===== src/rtl/uart_pkg.sv =====
// Shared UART definitions: FSM state codes, parity and word-length codes,
// and the word-length / parity helpers used by both the transmitter and receiver.
package uart_pkg;

  localparam logic [2:0] ST_IDLE   = 3'd0;
  localparam logic [2:0] ST_START  = 3'd1;
  localparam logic [2:0] ST_DATA   = 3'd2;
  localparam logic [2:0] ST_PARITY = 3'd3;
  localparam logic [2:0] ST_STOP   = 3'd4;

  localparam logic [1:0] PAR_NONE = 2'b00;
  localparam logic [1:0] PAR_ODD  = 2'b01;
  localparam logic [1:0] PAR_EVEN = 2'b10;

  localparam logic [3:0] WL5 = 4'b0101;
  localparam logic [3:0] WL6 = 4'b0110;
  localparam logic [3:0] WL7 = 4'b0111;
  localparam logic [3:0] WL8 = 4'b1000;

  // Unrecognised word-length codes fall back to 8 bits.
  function automatic logic [3:0] word_bits(input logic [3:0] code);
    case (code)
      WL5:     word_bits = 4'd5;
      WL6:     word_bits = 4'd6;
      WL7:     word_bits = 4'd7;
      WL8:     word_bits = 4'd8;
      default: word_bits = 4'd8;
    endcase
  endfunction

  function automatic logic [7:0] word_mask(input logic [3:0] code);
    case (code)
      WL5:     word_mask = 8'h1F;
      WL6:     word_mask = 8'h3F;
      WL7:     word_mask = 8'h7F;
      WL8:     word_mask = 8'hFF;
      default: word_mask = 8'hFF;
    endcase
  endfunction

  // Data must already be masked so unused bits count as zero.
  function automatic logic parity_bit(input logic [1:0] ptype, input logic [7:0] data);
    case (ptype)
      PAR_ODD:  parity_bit = ~^data;
      PAR_EVEN: parity_bit = ^data;
      default:  parity_bit = 1'b0;
    endcase
  endfunction

endpackage


===== src/rtl/tx_controller.sv =====
// UART transmitter: start bit, 5..8 data bits LSB first, optional parity, one stop bit;
// each bit held for BIT_CYCLES bclk cycles. Outputs are registered from the current state.
module tx_controller
  import uart_pkg::*;
#(
  parameter int unsigned BIT_CYCLES = 16
) (
  input  logic       bclk,
  input  logic       rstn,
  input  logic       tx_start,
  input  logic [7:0] din,
  input  logic [3:0] frame_size,
  input  logic [1:0] parity_type,
  output logic       tx,
  output logic       tx_busy,
  output logic       tx_done
);

  localparam int unsigned CW = (BIT_CYCLES > 1) ? $clog2(BIT_CYCLES) : 1;
  localparam logic [CW-1:0] CLK_LAST = CW'(BIT_CYCLES - 1);

  logic [2:0]    state_r;
  logic [2:0]    state_nxt_s;
  logic [CW-1:0] clk_cnt_r;
  logic [2:0]    bit_cnt_r;
  logic [3:0]    nbits_r;
  logic [1:0]    par_r;
  logic [7:0]    data_r;
  logic [7:0]    shift_r;
  logic          tx_r;
  logic          tx_busy_r;
  logic          tx_done_r;
  logic          tx_nxt_s;
  logic          bit_end_s;
  logic          last_bit_s;
  logic          par_en_s;
  logic          accept_s;

  assign bit_end_s  = (clk_cnt_r == CLK_LAST);
  assign last_bit_s = ({1'b0, bit_cnt_r} == (nbits_r - 4'd1));
  assign par_en_s   = (par_r == PAR_ODD) || (par_r == PAR_EVEN);
  assign accept_s   = (state_r == ST_IDLE) && tx_start;

  // Next-state decode for the frame sequencer.
  always_comb begin
    state_nxt_s = state_r;
    case (state_r)
      ST_IDLE: begin
        if (tx_start) state_nxt_s = ST_START;
        else          state_nxt_s = ST_IDLE;
      end
      ST_START: begin
        if (bit_end_s) state_nxt_s = ST_DATA;
        else           state_nxt_s = ST_START;
      end
      ST_DATA: begin
        if (bit_end_s && last_bit_s) state_nxt_s = par_en_s ? ST_PARITY : ST_STOP;
        else                         state_nxt_s = ST_DATA;
      end
      ST_PARITY: begin
        if (bit_end_s) state_nxt_s = ST_STOP;
        else           state_nxt_s = ST_PARITY;
      end
      ST_STOP: begin
        if (bit_end_s) state_nxt_s = ST_IDLE;
        else           state_nxt_s = ST_STOP;
      end
      default: state_nxt_s = ST_IDLE;
    endcase
  end

  // State register.
  always_ff @(posedge bclk or negedge rstn) begin
    if (!rstn) state_r <= ST_IDLE;
    else       state_r <= state_nxt_s;
  end

  // Cycle-within-bit counter; every state change lands on a bit boundary, so it restarts there.
  always_ff @(posedge bclk or negedge rstn) begin
    if (!rstn)                              clk_cnt_r <= '0;
    else if (state_r == ST_IDLE || bit_end_s) clk_cnt_r <= '0;
    else                                    clk_cnt_r <= clk_cnt_r + 1'b1;
  end

  // Data bit index, only advances inside DATA.
  always_ff @(posedge bclk or negedge rstn) begin
    if (!rstn) begin
      bit_cnt_r <= 3'd0;
    end else if (state_r != ST_DATA) begin
      bit_cnt_r <= 3'd0;
    end else if (bit_end_s) begin
      bit_cnt_r <= last_bit_s ? 3'd0 : bit_cnt_r + 3'd1;
    end else begin
      bit_cnt_r <= bit_cnt_r;
    end
  end

  // Shadow registers captured on acceptance; the shift copy drains LSB first.
  always_ff @(posedge bclk or negedge rstn) begin
    if (!rstn) begin
      data_r  <= 8'h00;
      shift_r <= 8'h00;
      nbits_r <= 4'd0;
      par_r   <= PAR_NONE;
    end else if (accept_s) begin
      data_r  <= din & word_mask(frame_size);
      shift_r <= din & word_mask(frame_size);
      nbits_r <= word_bits(frame_size);
      par_r   <= ((parity_type == PAR_ODD) || (parity_type == PAR_EVEN)) ? parity_type : PAR_NONE;
    end else if (state_r == ST_DATA && bit_end_s) begin
      shift_r <= {1'b0, shift_r[7:1]};
    end else begin
      shift_r <= shift_r;
    end
  end

  // Line level for the current state, registered below.
  always_comb begin
    tx_nxt_s = 1'b1;
    case (state_r)
      ST_IDLE:   tx_nxt_s = 1'b1;
      ST_START:  tx_nxt_s = 1'b0;
      ST_DATA:   tx_nxt_s = shift_r[0];
      ST_PARITY: tx_nxt_s = parity_bit(par_r, data_r);
      ST_STOP:   tx_nxt_s = 1'b1;
      default:   tx_nxt_s = 1'b1;
    endcase
  end

  // tx/busy lag the state by one cycle; done fires on the first cycle busy drops.
  always_ff @(posedge bclk or negedge rstn) begin
    if (!rstn) begin
      tx_r      <= 1'b1;
      tx_busy_r <= 1'b0;
      tx_done_r <= 1'b0;
    end else begin
      tx_r      <= tx_nxt_s;
      tx_busy_r <= (state_r != ST_IDLE);
      tx_done_r <= (state_r == ST_IDLE) && tx_busy_r;
    end
  end

  assign tx      = tx_r;
  assign tx_busy = tx_busy_r;
  assign tx_done = tx_done_r;

endmodule


===== config.mk =====
export PLATFORM = asap7
export DESIGN_NAME = tx_controller
export DESIGN_NICKNAME = d
export VERILOG_FILES = /design/src/rtl/uart_pkg.sv /design/src/rtl/tx_controller.sv
export SDC_FILE = /design/constraint.sdc
export NUM_CORES = 1
export LEC_CHECK = 0
export ABC_AREA = 1
export ABC_CLOCK_PERIOD_IN_PS = 298
export CAP_MARGIN = 20
export CORE_UTILIZATION = 50
export CORNER = TC
export CTS_CLUSTER_SIZE = 20
export DETAILED_ROUTE_END_ITERATION = 6
export DONT_BUFFER_PORTS = 1
export GPL_TIMING_DRIVEN = 0
export PLACE_DENSITY_LB_ADDON = 0.2
export SLEW_MARGIN = 0
export SYNTH_ARGS = -nofsm -noshare
export SYNTH_HDL_FRONTEND = slang
export SYNTH_SLANG_ARGS = --single-unit

===== constraint.sdc =====
# times in ps, capacitances in fF
create_clock -name bclk -period 298 [get_ports bclk]
set_clock_uncertainty 5 [all_clocks]
set_input_delay 44.7 -clock bclk [delete_from_list [all_inputs] [get_ports bclk]]
set_output_delay 44.7 -clock bclk [all_outputs]
set_load 1 [all_outputs]

==> metrics.md, run 1 <==
| Metric | Value |
|---|---|
| Status | `completed` |
| Max cap viols | `0` |
| Total global-route track usage | `0.06407` |
| Final period util | `0.8790` |
| Area growth syn-to-layout | `14.85%` |
| PortBufs | `0` |
| Pwr Total | `693.8 uW` |
| Num CTS Buffers | `5` |
| Share of cells above drive strength 1 | `0.2016` |
| Hold WS | `2.242 ps` |
| CP most frequent cell | `NAND2x2` |
| Worst Max-Slew Pin Slew | `154.0 ps` |
| Clock Pin Slew Worst Setup and Hold Paths | `31 ps` |
| Vias in the first global route | `1674` |
| Simple-gate share of the synthesized area | `0.2020` |
| Area occupied by multi-input gates | `13.14 sq um` |
| Maximum buffer depth of the clock tree | `2` |
| Crit-path max FO | `6` |
| M4 wire length | `42 microns` |
| Final wirelength | `432 microns` |
| Syn. warnings | `1` |
| Ports | `20` |
| RSZ-0062 raised after global routing | `false` |
| Combinational Power Share | `0.497` |
| Final net count | `269` |
| Routed Antenna Nets | `0` |
| First DRT Iteration DRCs | `45` |
| DRT Pass-1 Iters | `2` |
| Post-DP HPWL | `337.9 microns` |
| Crit-path slowest cell | `DFFASRHQNx1` |
| Hold Vio Cnt, Final | `0` |
| Xor/xnor cell area share of the yosys netlist | `0.06111` |
| P_leak | `0.02152 uW` |
| Prevailing post-synth register cell | `DFFASRHQNx1` |
| Final setup viols | `0` |
| Pint | `434.7 uW` |
| Starting Density | `0.5238` |
| CP Capture Type | `register` |
| Finished Core Util | `0.6016` |
| Most frequent cells after synthesis | `INVx1 (38), DFFASRHQNx1 (35), AO21x1 (18)` |
| Row count | `27` |
| Largest family of logic cells by synthesized area | `simple AND/OR/NAND/NOR gates` |
| Pwr dens | `20930 nW/um^2` |
| Fmax | `3.818 GHz` |
| Post-synthesis cell count | `205` |
| Leading area contributor after synthesis | `DFFASRHQNx1` |
| Clock latency on the worst-skew pair | `51 ps` |
| Register Area | `13.27 sq um` |
| Die area | `92.12 sq um` |
| Core Region | `55.11 sq um` |
| Top-count cell post-synth | `INVx1` |
| Die width | `9.598 microns` |
| Drt drc | `0` |
| Worst setup SP type | `register` |
| Relative slew slack | `0.5189` |
| Top area cells in the synthesized netlist | `DFFASRHQNx1 (46%), OAI21x1 (6.1%), INVx1 (5.8%)` |
| Tmin final | `261.9 ps` |
| Syn avg cell area | `0.1408 sq um` |
| # Post-CTS Setup Buffers | `0` |
| Netlist cell types | `27` |
| Sequential group share of total power | `0.379` |
| Worst Path Required | `325 ps` |
| Total grt overflow | `0` |
| Post-synthesis adder-cell area fraction | `0` |
| Sequential area share after synthesis | `0.4596` |
| Worst Setup Path Type | `register to register` |
| Die Ht | `9.598 microns` |
| Largest net degree at the start of global routing | `36` |
| Clock sink count | `35` |
| H-tree depth | `2` |
| Cell area after layout | `33.15 sq um` |
| M2 Routed Length | `173 microns` |
| Wire length per cell | `1.407 microns` |
| Slew Viols, Final | `0` |
| CTS tree | `done` |
| Vias/cell | `5.818` |
| Switching Fraction | `0.3734` |
| Worst path cell trace | `NOR2x2 -> AND3x1 -> BUFx6f -> NAND2x2 -> NAND2x2 -> INVx4 -> AOI22x1` |
| First-pass GRT wire length | `722 microns` |
| Ys async rst share | `1.000` |
| Vias post-DR | `1786` |
| Synthesized area | `28.87 sq um` |
| CP peak stage delay | `79 ps` |
| Critical path arrival | `289 ps` |
| Sw power | `259.0 uW` |
| CTS root buffer | `BUFx2` |
| M3 WL | `198 microns` |
| GP Congestion | `0.5133` |
| Ant. Diodes | `0` |
| Filler cells | `310` |
| Post-synthesis compound-gate area fraction | `0.1919` |
| Clock network fraction of total power | `0.124` |
| Synthesis-stage register bit count | `35` |
| Top cell type's share of synthesized area | `0.4596` |
| Hold WC Path Type | `primary input to register` |
| Max VDD drop | `4.333 mV` |
| Placed Area | `31.93 sq um` |
| Fin Setup TNS | `0 ps` |
-- power by group through the flow --
stage | clock network [uW] | registers (uW) | logic, uW
floorplan | 0 | 263 | 318
global placement | 0 | 267 | 338
detailed placement | 0 | 268 | 342
CTS | 87.9 | 263 | 346
global route | 92.3 | 267 | 361
finish | 86.3 | 263 | 345
-- path summary, 6_finish.rpt --
kind,start,endpoint,slack [ps],cells after the start
setup / recovery,clk_cnt_r[0]$_DFF_PN0_,shift_r[1]$_DFFE_PN0P_,36,7
hold reg to reg,shift_r[2]$_DFFE_PN0P_,shift_r[2]$_DFFE_PN0P_,52,1
setup reg to reg,clk_cnt_r[0]$_DFF_PN0_,shift_r[1]$_DFFE_PN0P_,36,7
min in group asynchronous,rstn,clk_cnt_r[3]$_DFF_PN0_,11,1
max in group asynchronous,rstn,tx$_DFF_PN1_,203,1
hold / removal,din[1],data_r[1]$_DFFE_PN0P_,2,3
-- layer usage --
metal	share of wire	track usage	up-vias
M1	-	-	706
M2	0.40	0.1428	974
M3	0.46	0.1197	89
M4	0.097	0.03148	17
M5	0.039	0.02239	0
M6	0	0	0
M7	0	0	-
-- stage by stage --
step / instances / setup slack (ps)
after CTS: 304 / 36.81
after global routing: 307 / 27.30
after floorplan: 239 / 53.26
final: 307 / 36.05
after global placement: 293 / 38.31
after detailed placement: 293 / 38.00
-- critical path, delay by kind of cell, from the launching register on --
kind	cells	cell delay [ps]
flops	1	79
compound gates	1	17
simple gates	4	98
buf+inv	2	40
-- placed cells by master (no fill, tap or decap) --
| cell type | Yosys | final |
|---|---|---|
| XOR2x2 | 10 | 10 |
| NAND2x2 | 2 | 2 |
| INVx2 | 1 | 1 |
| AO21x1 | 18 | 18 |
| TIEHIx1 | 1 | 35 |
| INVx3 | 1 | 1 |
| AO22x1 | 1 | 1 |
| OA21x2 | 3 | 3 |
| NAND3x1 | 4 | 4 |
| NOR2x2 | 1 | 1 |
| AO21x2 | 2 | 2 |
| AND3x4 | 1 | 1 |
| NOR2x1 | 15 | 15 |
| OAI21x1 | 15 | 15 |
| INVx4 | 1 | 1 |
| BUFx3 | 2 | 2 |
| BUFx8 | 0 | 2 |
| AND2x2 | 8 | 8 |
| DFFASRHQNx1 | 35 | 35 |
| OR3x1 | 3 | 3 |
| AOI21x1 | 6 | 6 |
| BUFx6f | 1 | 1 |
| XNOR2x2 | 1 | 1 |
| NAND2x1 | 11 | 11 |
| AOI22x1 | 6 | 6 |
| INVx1 | 38 | 38 |
| AND3x1 | 15 | 15 |
| BUFx2 | 3 | 15 |
-- state kept, by name, summed over array words and instances, names as in the netlist, 2 cells and up --
| register | count |
|---|---|
| data_r | 8 |
| shift_r | 8 |
| clk_cnt_r | 4 |
| nbits_r | 4 |
| bit_cnt_r | 3 |
| state_r | 3 |
| par_r | 2 |
-- what timing repair did --
| action | 4_1_cts | 5_1_grt |
|---|---|---|
| gates resized for setup | 0 | 0 |
| hold buffers | 3 | 3 |
| hold endpoints to repair | 38 | 4 |
-- layout make-up --
type,count,area share
timing repair buffer,6,0.01319
inverter,41,0.05673
sequential,35,0.4002
tie,35,0.04617
multi-input combinational,122,0.3962
buffer,6,0.01627
tap,54,0.04749
clock buffer,8,0.02375
-- cells by family (layout without fill, tap and decap cells) --
family | after synthesis | in the layout
AND/OR/NAND/NOR | 60 | 60
AO/OA/AOI/OAI | 51 | 51
buffers and inverters | 47 | 61
flip-flops | 35 | 35
XOR/XNOR | 11 | 11
other | 1 | 35
Note: power is estimated with default switching activity, not from simulation.
==> run 2, diff against run 1 <==
Settings changed: ABC_CLOCK_PERIOD_IN_PS 298 to 259, CORE_MARGIN set to 2.5.
Clock period 298 ps to 259 ps, I/O delays scaled along.
==> run 2 against run 1 <==
Effect of this change:
- cell area increased by 3.7%
- utilization increased by 2.2 points
- clock-buffer cell count decreased by 1
- cell count increased by 4.9%
- worst setup slack lost 29 ps
- clock power grew 14%
- combinational power rose by 22%
- global-route usage is 2.8 points lower
- routed wire length grew 11%
- non-clock buffer count grew 16
- power grew 18%
- fmax up 3.9%
- critical path type unchanged
==> metrics.md, run 2 (same netlist as run 1, synthesis figures left out) <==
| Metric | Value |
|---|---|
| Max cap viols | `0` |
| Vias/cell | `5.876` |
| P_leak | `0.02330 uW` |
| Die Ht | `12.60 microns` |
| Worst Max-Slew Pin Slew | `164.7 ps` |
| Final wirelength | `480 microns` |
| Max VDD drop | `4.347 mV` |
| Commonest non-fill, non-tap cell in the layout | `INVx1` |
| Non-Filler Instances | `322` |
| R2R depth | `6` |
| GP Congestion | `0.5209` |
| H-tree depth | `2` |
| Combinational Power Share | `0.513` |
| Worst r2r dst | `shift_r[2]$_DFFE_PN0P_` |
| Routed Antenna Nets | `0` |
| M2 Routed Length | `180 microns` |
| Critical path arrival | `279 ps` |
| Final setup viols | `0` |
| Die area | `158.7 sq um` |
| CP delay by family, top | `simple AND/OR/NAND/NOR gates` |
| Post_cts resized | `0` |
| Total grt overflow | `0` |
| M2 Resource Use GR | `0.07752` |
| Worst Setup Path Type | `register to register` |
| Crit-path slowest cell | `DFFASRHQNx1` |
| Clock latency on the worst-skew pair | `51 ps` |
| M3 WL | `222 microns` |
| CP bufs+invs | `2` |
| Most Used Layer, Global Route | `M2` |
| First-pass GRT wire length | `768 microns` |
| Reg-to-reg slack, setup | `7 ps` |
| Clock sink count | `35` |
| CP Capture Type | `register` |
| First DRT Iteration DRCs | `24` |
| Hold WS | `3.602 ps` |
| Commonest cells after routing, fill and taps aside | `INVx1 (38), DFFASRHQNx1 (35), TIEHIx1 (35)` |
| CTS root buffer | `BUFx2` |
| Clock network fraction of total power | `0.120` |
| Pwr dens | `23820 nW/um^2` |
| Maximum buffer depth of the clock tree | `2` |
| Placed Area | `31.93 sq um` |
| Final worst setup slack | `6.797 ps` |
| Slew Viols, Final | `0` |
| Final period util | `0.9738` |
| Share of cells above drive strength 1 | `0.2463` |
| Tmin final | `252.2 ps` |
| M4 wire length | `52 microns` |
| Core Region | `55.11 sq um` |
| CTS tree | `done` |
| Total global-route track usage | `0.03643` |
| Inst Count DP | `293` |
| Num CTS Buffers | `5` |
| M4 Track Usage GR | `0.02013` |
| Ant. Diodes | `0` |
| Pint | `516.4 uW` |
| Status | `completed` |
| Largest net degree at the start of global routing | `36` |
| Vias in the first global route | `1652` |
| Wire length per cell | `1.491 microns` |
| Hold WC Path Type | `primary input to async pin` |
| Clock Pin Slew Worst Setup and Hold Paths | `31 ps` |
| Fmax | `3.965 GHz` |
| Worst Path Required | `286 ps` |
| GRT M3 Usage | `0.06458` |
| Row count | `27` |
| Final net count | `285` |
| Starting Density | `0.5238` |
| Ports | `20` |
| Largest registers | `data_r: 8 flops, shift_r: 8 flops` |
| PortBufs | `0` |
| Sequential group share of total power | `0.366` |
| CP peak stage delay | `73 ps` |
| Cell area after layout | `34.39 sq um` |
| Worst path cell trace | `AND3x1 -> AND2x2 -> INVx3 -> NAND2x2 -> INVx4 -> AOI22x1` |
| Switching Fraction | `0.3698` |
| RR Startpoint | `state_r[1]$_DFF_PN0_` |
| Post-DP HPWL | `365.9 microns` |
| Die width | `12.60 microns` |
| Sw power | `303.0 uW` |
| Relative slew slack | `0.4853` |
| Worst setup SP type | `register` |
| DRT Pass-1 Iters | `3` |
| Drt drc | `0` |
| Crit-path max FO | `7` |
| Filler cells | `298` |
| Area growth syn-to-layout | `19.14%` |
| Pre-CTS setup slack | `-1.400 ps` |
| Vias post-DR | `1892` |
| Hold Vio Cnt, Final | `0` |
==> run 2: cell types whose count changed in the layout (fill, tap and decap cells not counted), sizes merged <==
cell	before	now
BUF	20	35
==> run 2: cell type report <==
class                   count  area, sq um  share of cell area
plain buffers               6       0.5395             0.01568
multi-input cells         122        13.14              0.3819
well taps                  54        1.575             0.04578
repair buffers             22        1.720             0.05002
clock buffers               7       0.7436             0.02162
inverters                  41        1.881             0.05468
tie cells                  35        1.531             0.04451
flip-flops and latches     35        13.27              0.3858
==> run 2: timing repair <==
item                                    CTS  global route
pin swaps                                 0             1
setup buffers                             1             7
endpoints found under the hold margin    53             2
gates cloned                              0             0
endpoints found under the setup margin    4             9
hold buffers                             12             2
==> run 2: how the worst max path moves through the flow <==
stage                                      start                endpoint  slack (ps)  depth (start not counted)
final                       state_r[1]$_DFF_PN0_  shift_r[2]$_DFFE_PN0P_           7                          6
after CTS                   state_r[2]$_DFF_PN0_  shift_r[1]$_DFFE_PN0P_         0.1                          6
after floorplan           clk_cnt_r[0]$_DFF_PN0_  shift_r[1]$_DFFE_PN0P_          14                          7
after global routing      clk_cnt_r[1]$_DFF_PN0_  shift_r[1]$_DFFE_PN0P_        -0.7                          7
after detailed placement  clk_cnt_r[0]$_DFF_PN0_  shift_r[1]$_DFFE_PN0P_          -1                          7
after global placement    clk_cnt_r[0]$_DFF_PN0_  shift_r[1]$_DFFE_PN0P_          -1                          7
==> run 2: per-stage QoR <==
stage                     power, uW  utilization  setup TNS, ps
after floorplan               667.5            -              0
after global placement        697.3       0.5794         -2.191
after detailed placement      701.5       0.5794         -4.611
after CTS                     806.9       0.6103              0
after global routing          854.0       0.6241        -0.6787
final                         819.4       0.6241              0
==> run 2: metal layers <==
metal  vias to the layer above  part of all wire
M1                         737                 -
M2                        1047              0.38
M3                          90              0.46
M4                          18              0.11
M5                           0             0.050
M6                           0                 0
M7                           -                 0
==> run 2: power by group through the flow <==
stage	Sequential, uW	Combinational [uW]	Clock (uW)
5_1_grt	305	443	106
4_1_cts	302	405	100
6_report	300	420	98.7
3_5_place_dp	308	394	0
2_1_floorplan	302	365	0
3_3_place_gp	307	390	0
==> run 3, diff against run 2 <==
Settings changed: ABC_CLOCK_PERIOD_IN_PS 259 to 290.
Clock period 259 ps to 290 ps, I/O delays scaled along.
==> run 3 against run 2 <==
Effect of this change:
- utilization decreased by 1.5 points
- sequential share of layout area up 0.97 points
- critical path depth up 1
- worst setup slack better by 20 ps
- clock-buffer cell count stayed put
- cell count fell by 3.1%
- combinational power shrank 15%
- worst hold slack improved by 3.3 ps
- clock power fell by 11%
- sequential power down 10%
- highest routed layer unchanged
==> metrics.md, run 3 (same netlist as run 1, synthesis figures left out) <==
| Metric | Value |
|---|---|
| Area growth syn-to-layout | `16.21%` |
| Worst Setup Path Type | `register to register` |
| Hold_buf cts | `4` |
| GP Congestion | `0.5209` |
| Commonest non-fill, non-tap cell in the layout | `INVx1` |
| Largest net degree at the start of global routing | `36` |
| Relative slew slack | `0.5033` |
| Worst Setup SP | `clk_cnt_r[0]$_DFF_PN0_` |
| Die width | `12.60 microns` |
| P_leak | `0.02200 uW` |
| First DRT Iteration DRCs | `42` |
| Ports | `20` |
| Status | `completed` |
| Vias/cell | `5.859` |
| Clock sink count | `35` |
| Slew Viols, Final | `0` |
| CTS root buffer | `BUFx2` |
| Crit-path slowest cell | `DFFASRHQNx1` |
| Placed Area | `31.93 sq um` |
| Worst setup SP type | `register` |
| Ant. Diodes | `0` |
| Worst Max-Slew Pin Slew | `158.9 ps` |
| Cell area after layout | `33.55 sq um` |
| Filler cells | `302` |
| CP most frequent cell | `NAND2x2` |
| RSZ-0062 raised after global routing | `false` |
| Worst Path Required | `317 ps` |
| CP peak stage delay | `79 ps` |
| Final net count | `275` |
| CP Capture Type | `register` |
| Clock latency on the worst-skew pair | `51 ps` |
| Pwr dens | `21260 nW/um^2` |
| H-tree depth | `2` |
| Starting Density | `0.5238` |
| Post_cts resized | `0` |
| Wire length per cell | `1.510 microns` |
| Reg-to-reg slack, setup | `27 ps` |
| CTS tree | `done` |
| Die area | `158.7 sq um` |
| Core Region | `55.11 sq um` |
| DRT Pass-1 Iters | `3` |
| Inst Count DP | `293` |
| Die Ht | `12.60 microns` |
| Commonest cells after routing, fill and taps aside | `INVx1 (38), DFFASRHQNx1 (35), TIEHIx1 (35)` |
| Tmin final | `263.0 ps` |
| PortBufs | `0` |
| First-pass GRT wire length | `753 microns` |
| Fin Setup TNS | `0 ps` |
| Final period util | `0.9068` |
| Row count | `27` |
| Final wirelength | `471 microns` |
| Max cap viols | `0` |
| Largest registers | `data_r: 8 flops, shift_r: 8 flops` |
| Worst hold start | `parity_type[1]` |
| Clock Pin Slew Worst Setup and Hold Paths | `31 ps` |
| Finished Core Util | `0.6087` |
| Final setup viols | `0` |
| Hold WS | `6.873 ps` |
| Worst path cell trace | `NOR2x2 -> AND3x1 -> BUFx6f -> NAND2x2 -> NAND2x2 -> INVx4 -> AOI22x1` |
| Maximum buffer depth of the clock tree | `2` |
| Share of cells above drive strength 1 | `0.2171` |
| Critical path arrival | `290 ps` |
| Non-Filler Instances | `312` |
| Hold WC Path Type | `primary input to register` |
| Vias in the first global route | `1597` |
| RR Startpoint | `clk_cnt_r[0]$_DFF_PN0_` |
| Drt drc | `0` |
| Routed Antenna Nets | `0` |
| CP bufs+invs | `2` |
| CP delay by family, top | `simple AND/OR/NAND/NOR gates` |
| Total grt overflow | `0` |
| # Post-CTS Setup Buffers | `0` |
| Crit-path max FO | `6` |
| Fmax | `3.803 GHz` |
| Vias post-DR | `1828` |
| Hold Vio Cnt, Final | `0` |
| Total global-route track usage | `0.03596` |
| Post-DP HPWL | `365.9 microns` |
| Max VDD drop | `3.884 mV` |
| Num CTS Buffers | `5` |
==> run 3: changes by cell type in the layout (fill, tap and decap cells not counted) <==
cell,delta
BUFx3,-8
BUFx2,-2
==> run 3: per-layer routing <==
metal	vias to the layer above	routed length (microns)	GRT usage
M1	717	-	-
M2	1025	185	0.07714
M3	62	212	0.06140
M4	24	46	0.02185
M5	0	26	0.01753
M6	0	0	0
M7	-	0	0
==> run 3: power breakdown <==
| group | switching, uW | internal (uW) |
|---|---|---|
| registers | 49.7 | 220 |
| logic | 171 | 183 |
| clock network | 44.8 | 43.5 |
==> run 3: metrics by stage <==
step                worst slack (ps)  power, uW
finish                         27.02      713.2
global route                   19.41      743.5
CTS                            29.34      715.8
detailed placement             29.60      626.5
global placement               29.72      622.8
floorplan                      45.26      596.1
==> run 3: cell type report <==
| class | count | area (sq um) | area share |
|---|---|---|---|
| clock buffer | 7 | 0.7436 | 0.02216 |
| timing repair buffer | 12 | 0.8748 | 0.02608 |
| sequential | 35 | 13.27 | 0.3955 |
| inverter | 41 | 1.881 | 0.05606 |
| multi-input combinational | 122 | 13.14 | 0.3916 |
| tie | 35 | 1.531 | 0.04563 |
| tap | 54 | 1.575 | 0.04694 |
| buffer | 6 | 0.5395 | 0.01608 |
==> run 3: final timing paths <==
check | end | depth (start not counted)
setup / recovery | shift_r[2]$_DFFE_PN0P_ | 7
hold / removal | par_r[0]$_DFFE_PN0P_ | 3
setup reg to reg | shift_r[2]$_DFFE_PN0P_ | 7
hold reg to reg | data_r[4]$_DFFE_PN0P_ | 1
max in group asynchronous | tx$_DFF_PN1_ | 1
min in group asynchronous | data_r[4]$_DFFE_PN0P_ | 1
==> run 3: worst register-to-register path: cells and delay by family, from the launching register on <==
family                 cells  stage delay, ps
AOI/OAI and AO/OA          1              18
buffers and inverters      2              40
DFF                        1              79
and+or+nand+nor            4             101
